--- src/rtl/dvp_sensor_tx.sv ---
// rtl/dvp_sensor_tx.sv - DVP camera-side transmitter producing RGB565 test patterns.
// Frame FSM drives registered vsync/href/data; pixel bytes are MSB first.
module dvp_sensor_tx #(
    parameter int H_ACT    = 1280,
    parameter int V_ACT    = 720,
    parameter int H_BLANK  = 200,
    parameter int VS_LINES = 4,
    parameter int V_BACK   = 16,
    parameter int V_FRONT  = 4
) (
    input  logic        clk_i,
    input  logic        rst_n_i,
    input  logic        en_i,
    input  logic [1:0]  pattern_sel_i,
    output logic        dvp_vsync_o,
    output logic        dvp_href_o,
    output logic [7:0]  dvp_data_o,
    output logic        frame_done_o,
    output logic [15:0] frame_cnt_o
);

    localparam int L     = 2 * H_ACT + H_BLANK;
    localparam int HW    = $clog2(L);
    localparam int BAR_W = H_ACT / 8;
    localparam int BCW   = (BAR_W > 1) ? $clog2(BAR_W) : 1;
    localparam logic [HW-1:0]  H_LAST    = HW'(L - 1);
    localparam logic [HW-1:0]  H_ACT_END = HW'(2 * H_ACT);
    localparam logic [BCW-1:0] BC_LAST   = BCW'(BAR_W - 1);

    typedef enum logic [2:0] {S_IDLE, S_VSYNC, S_VBACK, S_ACTIVE, S_VFRONT} state_t;

    state_t         state_q, state_d;
    logic [HW-1:0]  h_q, h_d;
    logic [15:0]    v_q, v_d;
    logic [2:0]     bar_q, bar_d;
    logic [BCW-1:0] bcnt_q, bcnt_d;
    logic [1:0]     pat_q, pat_d;
    logic [15:0]    fc_q, fc_d;
    logic [15:0]    fcnt_q, fcnt_d;
    logic           vsync_q, vsync_d;
    logic           href_q, href_d;
    logic [7:0]     data_q, data_d;
    logic           done_q, done_d;

    state_t      first_st;
    logic [15:0] lines;
    logic        line_end, phase_end, frame_end;
    logic [15:0] x_w, pix;

    function automatic logic [15:0] bar_color(input logic [2:0] b);
        case (b)
            3'd0:    return 16'hFFFF;
            3'd1:    return 16'hFFE0;
            3'd2:    return 16'h07FF;
            3'd3:    return 16'h07E0;
            3'd4:    return 16'hF81F;
            3'd5:    return 16'hF800;
            3'd6:    return 16'h001F;
            default: return 16'h0000;
        endcase
    endfunction

    always_comb begin
        state_d   = state_q;
        h_d       = h_q;
        v_d       = v_q;
        bar_d     = bar_q;
        bcnt_d    = bcnt_q;
        pat_d     = pat_q;
        fc_d      = fc_q;
        fcnt_d    = fcnt_q;
        frame_end = 1'b0;

        // Empty leading phases are skipped so the first frame clock lands in a non-empty state.
        if (VS_LINES > 0)    first_st = S_VSYNC;
        else if (V_BACK > 0) first_st = S_VBACK;
        else                 first_st = S_ACTIVE;

        case (state_q)
            S_VSYNC:  lines = 16'(VS_LINES);
            S_VBACK:  lines = 16'(V_BACK);
            S_ACTIVE: lines = 16'(V_ACT);
            S_VFRONT: lines = 16'(V_FRONT);
            default:  lines = 16'd0;
        endcase
        line_end  = (h_q == H_LAST);
        phase_end = line_end && (v_q == lines - 16'd1);

        if (state_q == S_IDLE) begin
            h_d = '0;
            v_d = '0;
            if (en_i) begin
                state_d = first_st;
                pat_d   = pattern_sel_i;
                fc_d    = fcnt_q;
            end
        end else begin
            h_d = line_end ? '0 : h_q + HW'(1);
            v_d = line_end ? (phase_end ? 16'd0 : v_q + 16'd1) : v_q;
            if (phase_end) begin
                case (state_q)
                    S_VSYNC:  state_d = (V_BACK > 0) ? S_VBACK : S_ACTIVE;
                    S_VBACK:  state_d = S_ACTIVE;
                    S_ACTIVE: begin
                        if (V_FRONT > 0) state_d = S_VFRONT;
                        else             frame_end = 1'b1;
                    end
                    S_VFRONT: frame_end = 1'b1;
                    default:  state_d = S_IDLE;
                endcase
            end
            if (frame_end) begin
                fcnt_d = fcnt_q + 16'd1;
                if (en_i) begin
                    state_d = first_st;
                    pat_d   = pattern_sel_i;
                    fc_d    = fcnt_q + 16'd1;
                end else begin
                    state_d = S_IDLE;
                end
            end
        end

        // Bar index advances after every BAR_W pixels; cleared at each line start.
        if (line_end || state_q != S_ACTIVE) begin
            bar_d  = 3'd0;
            bcnt_d = '0;
        end else if (h_q[0]) begin
            if (bcnt_q == BC_LAST) begin
                bcnt_d = '0;
                bar_d  = bar_q + 3'd1;
            end else begin
                bcnt_d = bcnt_q + BCW'(1);
            end
        end

        x_w = 16'(h_q >> 1);
        case (pat_q)
            2'd0:    pix = bar_color(bar_q);
            2'd1:    pix = x_w;
            2'd2:    pix = (x_w[5] ^ v_q[5]) ? 16'hFFFF : 16'h0000;
            default: pix = fc_q;
        endcase

        vsync_d = (state_q == S_VSYNC);
        href_d  = (state_q == S_ACTIVE) && (h_q < H_ACT_END);
        data_d  = href_d ? (h_q[0] ? pix[7:0] : pix[15:8]) : 8'h00;
        done_d  = frame_end;
    end

    always_ff @(posedge clk_i or negedge rst_n_i) begin
        if (!rst_n_i) begin
            state_q <= S_IDLE;
            h_q     <= '0;
            v_q     <= '0;
            bar_q   <= '0;
            bcnt_q  <= '0;
            pat_q   <= '0;
            fc_q    <= '0;
            fcnt_q  <= '0;
            vsync_q <= 1'b0;
            href_q  <= 1'b0;
            data_q  <= 8'h00;
            done_q  <= 1'b0;
        end else begin
            state_q <= state_d;
            h_q     <= h_d;
            v_q     <= v_d;
            bar_q   <= bar_d;
            bcnt_q  <= bcnt_d;
            pat_q   <= pat_d;
            fc_q    <= fc_d;
            fcnt_q  <= fcnt_d;
            vsync_q <= vsync_d;
            href_q  <= href_d;
            data_q  <= data_d;
            done_q  <= done_d;
        end
    end

    assign dvp_vsync_o  = vsync_q;
    assign dvp_href_o   = href_q;
    assign dvp_data_o   = data_q;
    assign frame_done_o = done_q;
    assign frame_cnt_o  = fcnt_q;

endmodule

--- config.mk ---
export PLATFORM = ihp-sg13g2
export DESIGN_NAME = dvp_sensor_tx
export DESIGN_NICKNAME = d
export VERILOG_FILES = /design/src/rtl/dvp_sensor_tx.sv
export SDC_FILE = /design/constraint.sdc
export NUM_CORES = 1
export LEC_CHECK = 0
export BUFFER_PORTS_ARGS = -buffer_cell sg13g2_buf_2
export CAP_MARGIN = 10
export CORE_ASPECT_RATIO = 1.25
export CORE_MARGIN = 22
export CORE_UTILIZATION = 30
export CTS_CLUSTER_SIZE = 6
export DETAILED_ROUTE_END_ITERATION = 12
export GPL_ROUTABILITY_DRIVEN = 1
export GPL_TIMING_DRIVEN = 0
export PLACE_DENSITY = 0.44
export SETUP_SLACK_MARGIN = 0.15
export SLEW_MARGIN = 20
export SYNTH_ARGS = -nofsm -noshare
export SYNTH_HDL_FRONTEND = slang
export SYNTH_SLANG_ARGS = --single-unit
export TNS_END_PERCENT = 10
--- constraint.sdc ---
create_clock -name clk_i -period 3.69 [get_ports clk_i]
set_clock_uncertainty 0.15 [all_clocks]
set_input_delay 0.738 -clock clk_i [delete_from_list [all_inputs] [get_ports clk_i]]
set_output_delay 0.738 -clock clk_i [all_outputs]
set_load 0.01 [all_outputs]
--- ihp-sg13g2_excerpts/config.mk ---
# From ihp-sg13g2/config.mk (excerpt)
# The design's config.mk overrides what is set with ?=.
export DONT_USE_CELLS += \
sg13g2_lgcp_1 \
sg13g2_sighold \
sg13g2_slgcp_1 \
sg13g2_dfrbp_2
export MIN_ROUTING_LAYER    ?= Metal2
export MAX_ROUTING_LAYER    ?= Metal5
--- ihp-sg13g2_excerpts/tech.lef ---
# From ihp-sg13g2/lef/sg13g2_tech.lef (excerpt)
LAYER Metal2
  TYPE ROUTING ;
  DIRECTION VERTICAL ;
  PITCH 0.48 ;
  WIDTH 0.20 ;
END Metal2
LAYER Metal3
  TYPE ROUTING ;
  DIRECTION HORIZONTAL ;
  PITCH 0.42 ;
  WIDTH 0.20 ;
END Metal3
LAYER Metal4
  TYPE ROUTING ;
  DIRECTION VERTICAL ;
  PITCH 0.48 ;
  WIDTH 0.20 ;
END Metal4
LAYER Metal5
  TYPE ROUTING ;
  DIRECTION HORIZONTAL ;
  PITCH 0.42 ;
  WIDTH 0.20 ;
END Metal5
# From ihp-sg13g2/lef/sg13g2_stdcell.lef (excerpt)
SITE CoreSite
  CLASS CORE ;
  SIZE 0.48 BY 3.78 ;
END CoreSite
--- ihp-sg13g2_excerpts/setRC.tcl ---
# From ihp-sg13g2/setRC.tcl (excerpt)
# Resistance in kohm and capacitance in pF, per um of wire. Final timing uses extracted values instead.
set_layer_rc -layer Metal2 -resistance 2.53519E-03 -capacitance 1.69121E-04
set_layer_rc -layer Metal3 -resistance 1.54329E-03 -capacitance 1.82832E-04
set_layer_rc -layer Metal4 -resistance 6.31424E-04 -capacitance 1.66454E-04
set_layer_rc -layer Metal5 -resistance 6.84051E-04 -capacitance 8.57431E-05
set_wire_rc -signal -resistance 2.07259E-03 -capacitance 1.73072E-04
set_wire_rc -clock -resistance 2.48603E-03 -capacitance 1.44812E-04
--- ihp-sg13g2_excerpts/cells.lib ---
/* An excerpt, not the whole library; the values are those that the flow read. It holds, for a
   selection of cell families, the type with the most total area after synthesis. Some cells of the
   worst setup path after synthesis are included. Some of that path's arcs have their delay table,
   with only the index points near the path's slews and loads. Where several tables fit an arc's
   edges, the slowest sets its delay; tables that set no delay on this path are left out. The other
   tables are samples, cut to their first index points. Everything else is left out. */
/* ihp-sg13g2/lib/sg13g2_stdcell_typ_1p20V_25C.lib */
library (sg13g2_stdcell_typ_1p20V_25C) {
  delay_model : table_lookup;
  capacitive_load_unit (1,pf);
  leakage_power_unit : "1pW";
  time_unit : "1ns";
  voltage_unit : "1V";
  nom_temperature : 25;
  nom_voltage : 1.2;
  operating_conditions (sg13g2_stdcell_typ_1p20V_25C) {
    process : 1;
    temperature : 25;
    voltage : 1.2;
  }
  power_lut_template (POWER_7x7ds1) {
    variable_1 : input_transition_time;
    variable_2 : total_output_net_capacitance;
  }
  lu_table_template (TIMING_DELAY_7x7ds1) {
    variable_1 : input_net_transition;
    variable_2 : total_output_net_capacitance;
  }
  power_lut_template (passive_POWER_7x1ds1) {
    variable_1 : input_transition_time;
  }
  cell (sg13g2_a21oi_2) {
    area : 14.5152;
    pin (Y) {
      direction : "output";
      function : "!((A1*A2)+B1)";
      timing () {
        related_pin : "A2";
        timing_sense : negative_unate;
        timing_type : combinational;
        cell_rise (TIMING_DELAY_7x7ds1) {
          index_1 ("0.0186, 0.0966");
          index_2 ("0.001, 0.0468");
          values ( \
            "0.0509954, 0.185723", \
            "0.0785486, 0.218856" \
          );
        }
      }
    }
    pin (A1) {
      direction : "input";
      capacitance : 0.00581304;
    }
    pin (A2) {
      direction : "input";
      capacitance : 0.00608028;
    }
    pin (B1) {
      direction : "input";
      capacitance : 0.00564011;
    }
  }
  cell (sg13g2_buf_8) {
    area : 23.5872;
    pin (X) {
      direction : "output";
      function : "A";
      timing () {
        related_pin : "A";
        timing_sense : positive_unate;
        timing_type : combinational;
        cell_rise (TIMING_DELAY_7x7ds1) {
          index_1 ("0.0186, 0.0966");
          index_2 ("0.001, 0.1872");
          values ( \
            "0.0558704, 0.128711", \
            "0.0936785, 0.167695" \
          );
        }
        cell_fall (TIMING_DELAY_7x7ds1) {
          index_1 ("0.0186, 0.0966, 0.174");
          index_2 ("0.001, 0.1872");
          values ( \
            "0.0630408, 0.128584", \
            "0.100198, 0.166951", \
            "0.124937, 0.193854" \
          );
        }
      }
    }
    pin (A) {
      direction : "input";
      capacitance : 0.00856578;
    }
  }
  cell (sg13g2_dfrbpq_1) {
    area : 48.9888;
    cell_leakage_power : 510.516;
    pin (Q) {
      direction : "output";
      function : "IQ";
      timing () {
        related_pin : "CLK";
        timing_sense : non_unate;
        timing_type : rising_edge;
        cell_fall (TIMING_DELAY_7x7ds1) {
          index_1 ("0.0186, 0.0966");
          index_2 ("0.001, 0.0234, 0.039");
          values ( \
            "0.154285, 0.209118, 0.243731", \
            "0.191894, 0.246853, 0.281603" \
          );
        }
      }
    }
    pin (CLK) {
      direction : "input";
      capacitance : 0.00276968;
      internal_power () {
        rise_power (passive_POWER_7x1ds1) {
          index_1 ("0.0186, 0.0966, 0.174");
          values ( \
            "0.0110468, 0.0106605, 0.0106869" \
          );
        }
      }
    }
    pin (D) {
      direction : "input";
      capacitance : 0.00141962;
    }
    pin (RESET_B) {
      direction : "input";
      capacitance : 0.00508666;
    }
    ff (IQ,IQN) {
      clear : "RESET_B'";
      clocked_on : "CLK";
      next_state : "D";
    }
  }
  cell (sg13g2_mux2_1) {
    area : 18.144;
    cell_leakage_power : 246.339;
    pin (X) {
      direction : "output";
      function : "(!S*A0)+(S*A1)";
    }
    pin (A0) {
      direction : "input";
      capacitance : 0.00278055;
    }
    pin (A1) {
      direction : "input";
      capacitance : 0.00288461;
    }
    pin (S) {
      direction : "input";
      capacitance : 0.00505031;
    }
  }
  cell (sg13g2_mux2_2) {
    area : 19.9584;
    pin (X) {
      direction : "output";
      function : "(!S*A0)+(S*A1)";
      timing () {
        related_pin : "S";
        timing_sense : negative_unate;
        timing_type : combinational;
        when : "(A0 * !A1)";
        cell_rise (TIMING_DELAY_7x7ds1) {
          index_1 ("0.0186, 0.0966, 0.174");
          index_2 ("0.001, 0.0468");
          values ( \
            "0.127595, 0.205286", \
            "0.161034, 0.238787", \
            "0.181965, 0.259622" \
          );
        }
      }
    }
    pin (A0) {
      direction : "input";
      capacitance : 0.00277208;
    }
    pin (A1) {
      direction : "input";
      capacitance : 0.00287527;
    }
    pin (S) {
      direction : "input";
      capacitance : 0.00504218;
    }
  }
  cell (sg13g2_nand4_1) {
    area : 10.8864;
    pin (Y) {
      direction : "output";
      function : "!(A*B*C*D)";
      timing () {
        related_pin : "B";
        timing_sense : negative_unate;
        timing_type : combinational;
        cell_fall (TIMING_DELAY_7x7ds1) {
          index_1 ("0.0186, 0.0966");
          index_2 ("0.001, 0.0234, 0.039");
          values ( \
            "0.0712232, 0.249198, 0.371532", \
            "0.0971045, 0.281225, 0.404159" \
          );
        }
      }
    }
    pin (A) {
      direction : "input";
      capacitance : 0.00287103;
    }
    pin (B) {
      direction : "input";
      capacitance : 0.00301034;
    }
    pin (C) {
      direction : "input";
      capacitance : 0.00302907;
    }
    pin (D) {
      direction : "input";
      capacitance : 0.00299934;
    }
  }
  cell (sg13g2_o21ai_1) {
    area : 9.072;
    pin (Y) {
      direction : "output";
      function : "!((A1+A2)*B1)";
      timing () {
        related_pin : "A1";
        timing_sense : negative_unate;
        timing_type : combinational;
        cell_rise (TIMING_DELAY_7x7ds1) {
          index_1 ("0.0186, 0.0966");
          index_2 ("0.001, 0.0234, 0.039");
          values ( \
            "0.0668415, 0.223627, 0.330984", \
            "0.0953483, 0.256032, 0.363672" \
          );
        }
      }
    }
    pin (A1) {
      direction : "input";
      capacitance : 0.00337155;
    }
    pin (A2) {
      direction : "input";
      capacitance : 0.0033406;
    }
    pin (B1) {
      direction : "input";
      capacitance : 0.00320963;
    }
  }
  cell (sg13g2_xor2_1) {
    area : 14.5152;
    cell_leakage_power : 184.817;
    pin (X) {
      direction : "output";
      function : "(A^B)";
      internal_power () {
        related_pin : "B";
        rise_power (POWER_7x7ds1) {
          index_1 ("0.0186, 0.0966");
          index_2 ("0.001, 0.0234");
          values ( \
            "0.00742155, 0.00698425", \
            "0.00669373, 0.00663575" \
          );
        }
      }
    }
    pin (A) {
      direction : "input";
      capacitance : 0.00574527;
    }
    pin (B) {
      direction : "input";
      capacitance : 0.00513561;
    }
  }
}
The excerpt's cells in the synthesized netlist
Cells by type
  dfrbpq_1: number 87, total area 4262.0 um^2
  xor2_1: number 42, total area 609.6 um^2
  mux2_1: number 28, total area 508.0 um^2
  nand4_1: number 11, total area 119.8 um^2
  buf_8: number 5, total area 117.9 um^2
  o21ai_1: number 11, total area 99.8 um^2
  mux2_2: number 1, total area 20.0 um^2
  a21oi_2: number 1, total area 14.5 um^2
  types not in the excerpt (26): number 290, total area 2698.0 um^2
  total: number 476, total area 8449.6 um^2

Cell delays on the worst setup path before layout
No wires, ideal clock.
Start of the path
  path type: register to register
  clock arrival at the launching flip-flop: 0.0000 ns
Arc by arc
  dfrbpq_1: arc CLK->Q, transitions rise->fall, input slew 0.0000 ns, output load 0.0084 pF, cell delay 0.1635 ns
  buf_8: arc A->X, transitions fall->fall, input slew 0.0358 ns, output load 0.0254 pF, cell delay 0.0799 ns
  o21ai_1: arc A1->Y, transitions fall->rise, input slew 0.0257 ns, output load 0.0090 pF, cell delay 0.1252 ns
  nand3_1: arc B->Y, transitions rise->fall, input slew 0.1250 ns, output load 0.0100 pF, cell delay 0.1458 ns
  mux2_2: arc S->X, transitions fall->rise, input slew 0.1152 ns, output load 0.0089 pF, cell delay 0.1795 ns
  nand4_1: arc B->Y, transitions rise->fall, input slew 0.0409 ns, output load 0.0084 pF, cell delay 0.1382 ns
  buf_8: arc A->X, transitions fall->fall, input slew 0.1305 ns, output load 0.0336 pF, cell delay 0.1229 ns
  a21oi_2: arc A2->Y, transitions fall->rise, input slew 0.0321 ns, output load 0.0087 pF, cell delay 0.0786 ns
  buf_8: arc A->X, transitions rise->rise, input slew 0.0666 ns, output load 0.0632 pF, cell delay 0.1037 ns
  buf_16: arc A->X, transitions rise->rise, input slew 0.0462 ns, output load 0.0481 pF, cell delay 0.0787 ns
  mux2_1: arc S->X, transitions rise->fall, input slew 0.0271 ns, output load 0.0014 pF, cell delay 0.1435 ns
End of the path
  arrival: 1.3594 ns
  required time: 3.4181 ns
  setup slack: 2.0587 ns

==> out/metrics.yaml <==
violations: "max-fanout violations"
r2r_cells: 14
dieArea_um2: 44960
drt_iter0_markers: 102
status: "complete, but fails checks"
clock.fmax_mhz: 375.5
num_rows: 49
worstSetupPathType: "flop to flop"
pwr_density_cell_nw_per_um2: 230.5
vias_per_cell: 6.195
path_depth: 14
drc: 0
die_y_um: 231.6
max-slew-margin-rel: 0.8211
portBuffers: 31
drv_fanout: 1
crit_path_start_kind: "flop"
cap_violations: 0
p_comb_frac: 0.008
busiest_layer: "Metal2"
worst_pin_slew_ns: 0.4485
ys_seq_area_frac: 0.5044
grt_use_total: 0.05057
yosys-top-cells-area: "dfrbpq_1 (50%), xor2_1 (7.2%), mux2_1 (6.0%)"
grt_pass1_vias: 3701
syn-instance-count: 476
n_fill_cell: 1801
power_leakage_nw: 1173
r2r-end: "fc_q[13]$_DFFE_PN0P_"
peakVddDrop_mv: 2.773
cts_buffers: 17
final_cells: 564
required_ns: 3.72
r2r_setup_slack_ns: 1.03
critical-path-top-delay-family: "buffers and inverters"
place.gp.congestion: 0.4802
final_antenna_net_count: 0
r2r_start: "state_q[2]$_DFFE_PN0P_"
synth_common_cells: "dfrbpq_1 (87), nor2_1 (60), xor2_1 (42)"
design_power_total_mw: 2.249
wl_per_cell_um: 28.70
synth_warnings: 1
fin_crit_sh: 0.7217
p_clk_frac: 0.428
hold_depth: 1
drv_slew: 0
die_x_um: 194.1
cts_num_sinks: 87
vias: 3494
dp_hpwl_mm: 12.50
dr.pass1.iters: 5
syn_nets: 481
critPathMaxStageDelay_ns: 0.26
utilization: 0.3516
cts_tree: "built"
clk_latency_ns: 0.30
area_growth_pct: 15.44
start_util: 0.3046
cts.clk_slew.worst_paths_ns: 0.03
fin_nets: 562
cp.arrival_ns: 2.70
crit_chain: "buf_8 -> buf_1 -> o21ai_1 -> nand3_1 -> mux2_2 -> nand4_1 -> buf_8 -> buf_1 -> a21oi_2 -> buf_8 -> buf_1 -> buf_16 -> buf_1 -> mux2_1"
crit_top_cell: "buf_1"
hold_start: "frame_cnt_o[15]$_DFFE_PN0P_"
grt_util_metal3: 0.08339
cts_setup_buffers: 0
seq_power_share: 0.564
internal_power_mw: 1.928
p_switching_mw: 0.3198
grt_pass1_wl_mm: 25.19
wl_mm: 16.19
clk_root_buffer_cell: "buf_8"
setup-tns-final_ns: 0
avgSynthCellArea_um2: 17.75
grt_max_degree: 17
rsz0062_at_grt: "false"
synth_flop_cell: "dfrbpq_1"
synth_cell_types: 34
crit_slowest_cell: "buf_1"
ctsHoldBuffers: 0
synth_area_um2: 8450
yosys.cell_count.top_type: "dfrbpq_1"
coreArea_um2: 27740
critical_path.n_buffers_inverters: 8
h-tree-depth: 4
setup_viol_count_final: 0
critPathCaptureType: "flop"
drive_above_1_share: 0.1135
antenna_cells: 0
tapCellCount: 0
ys_seq_elements: 87
grt-ovfl-total: 0
hold_path_end: "frame_cnt_o[15]$_DFFE_PN0P_"
clk_path_buf_depth: 2
switching_share: 0.1422
cts-resized-gates: 0
finalCriticalPeriod_ns: 2.663
hold_viol: 0
netlist.area_leader.share: 0.5044
ios: 32
grt_antenna_before_repair: 0
dp_cells: 538
use_metal4: 0.0006822
yosys.area.top_type: "dfrbpq_1"
cp_max_fo: 8
hold_class: "flop to flop"
use_metal2: 0.1217
==> cell type report <==
class	count	area, um^2	area share
sequential	87	4262	0.4369
buffer	34	379.2	0.03888
timing repair buffer	62	506.2	0.05190
multi-input combinational	341	3732	0.3826
clock buffer	17	749.3	0.07682
inverter	14	76.20	0.007813
clock inverter	9	48.99	0.005022
==> worst register-to-register path, delay by kind of cell (launching register included) <==
family / cells / stage delay (ns)
buffers and inverters: 8 / 1.23
muxes: 2 / 0.41
and+or+nand+nor: 2 / 0.34
AOI/OAI and AO/OA: 2 / 0.23
DFF: 1 / 0.19
==> flip-flops by register name, indices dropped and copies added (netlist names), 2 cells and up <==
signal       count
v_q             16
bar_q            3
bcnt_q           8
h_q             12
state_q          3
pat_q            2
frame_cnt_o     16
fc_q            16
dvp_data_o       8
==> layout by cell type, fill, tap and decap left out, types with 4 or more instances in the layout <==
| master | count |
|---|---|
| nand2_1 | 33 |
| nor4_1 | 10 |
| buf_8 | 6 |
| inv_1 | 23 |
| buf_16 | 17 |
| nand4_1 | 11 |
| or4_1 | 4 |
| buf_1 | 55 |
| mux2_1 | 28 |
| dfrbpq_1 | 87 |
| nand2b_1 | 4 |
| buf_2 | 34 |
| xor2_1 | 42 |
| and3_1 | 8 |
| o21ai_1 | 11 |
| xnor2_1 | 26 |
| and2_1 | 12 |
| nand3_1 | 23 |
| and4_1 | 5 |
| a21oi_1 | 27 |
| nor3_1 | 23 |
| nor2_1 | 60 |
==> layer usage <==
metal / routed length (um) / part of all wire
Metal2: 8604 / 0.53
Metal5: 0 / 0
Metal3: 7387 / 0.46
Metal4: 194 / 0.012
==> worst max path at each step <==
stage,start,to
2_1_floorplan,state_q[0]$_DFFE_PN0P_,fc_q[11]$_DFFE_PN0P_
3_3_place_gp,rst_n_i,dvp_vsync_o$_DFF_PN0_
3_5_place_dp,state_q[2]$_DFFE_PN0P_,fc_q[10]$_DFFE_PN0P_
4_1_cts,state_q[2]$_DFFE_PN0P_,fc_q[10]$_DFFE_PN0P_
5_1_grt,state_q[2]$_DFFE_PN0P_,fc_q[9]$_DFFE_PN0P_
6_report,state_q[2]$_DFFE_PN0P_,fc_q[13]$_DFFE_PN0P_
==> metrics by stage <==
step           instance area, um^2  hold slack [ns]  worst slack, ns
2_1_floorplan                 8450           0.1370            2.059
3_3_place_gp                  8731           0.1370            1.408
4_1_cts                       9754           0.1491           0.9804
3_5_place_dp                  8956           0.1400           0.9991
6_report                      9754           0.1453            1.027
5_1_grt                       9754           0.1594           0.7931
==> kinds of logic (layout without fill, tap and decap cells) <==
family | Yosys count | after routing | synth area share
flops | 87 | 87 | 0.5044
buf+inv | 48 | 136 | 0.05390
compound gates | 42 | 42 | 0.04702
xor+xnor | 68 | 68 | 0.1168
mux | 29 | 29 | 0.06249
simple gates | 202 | 202 | 0.2154
==> power groups by stage <==
stage	clock (mW)	combinational, mW	sequential, mW
5_1_grt	1.02	0.0206	1.27
2_1_floorplan	0	0.0000536	1.28
3_3_place_gp	0	0.0139	1.28
4_1_cts	0.985	0.0191	1.27
6_report	0.962	0.0180	1.27
3_5_place_dp	0	0.0189	1.28
(Power assumes the default switching activity.)
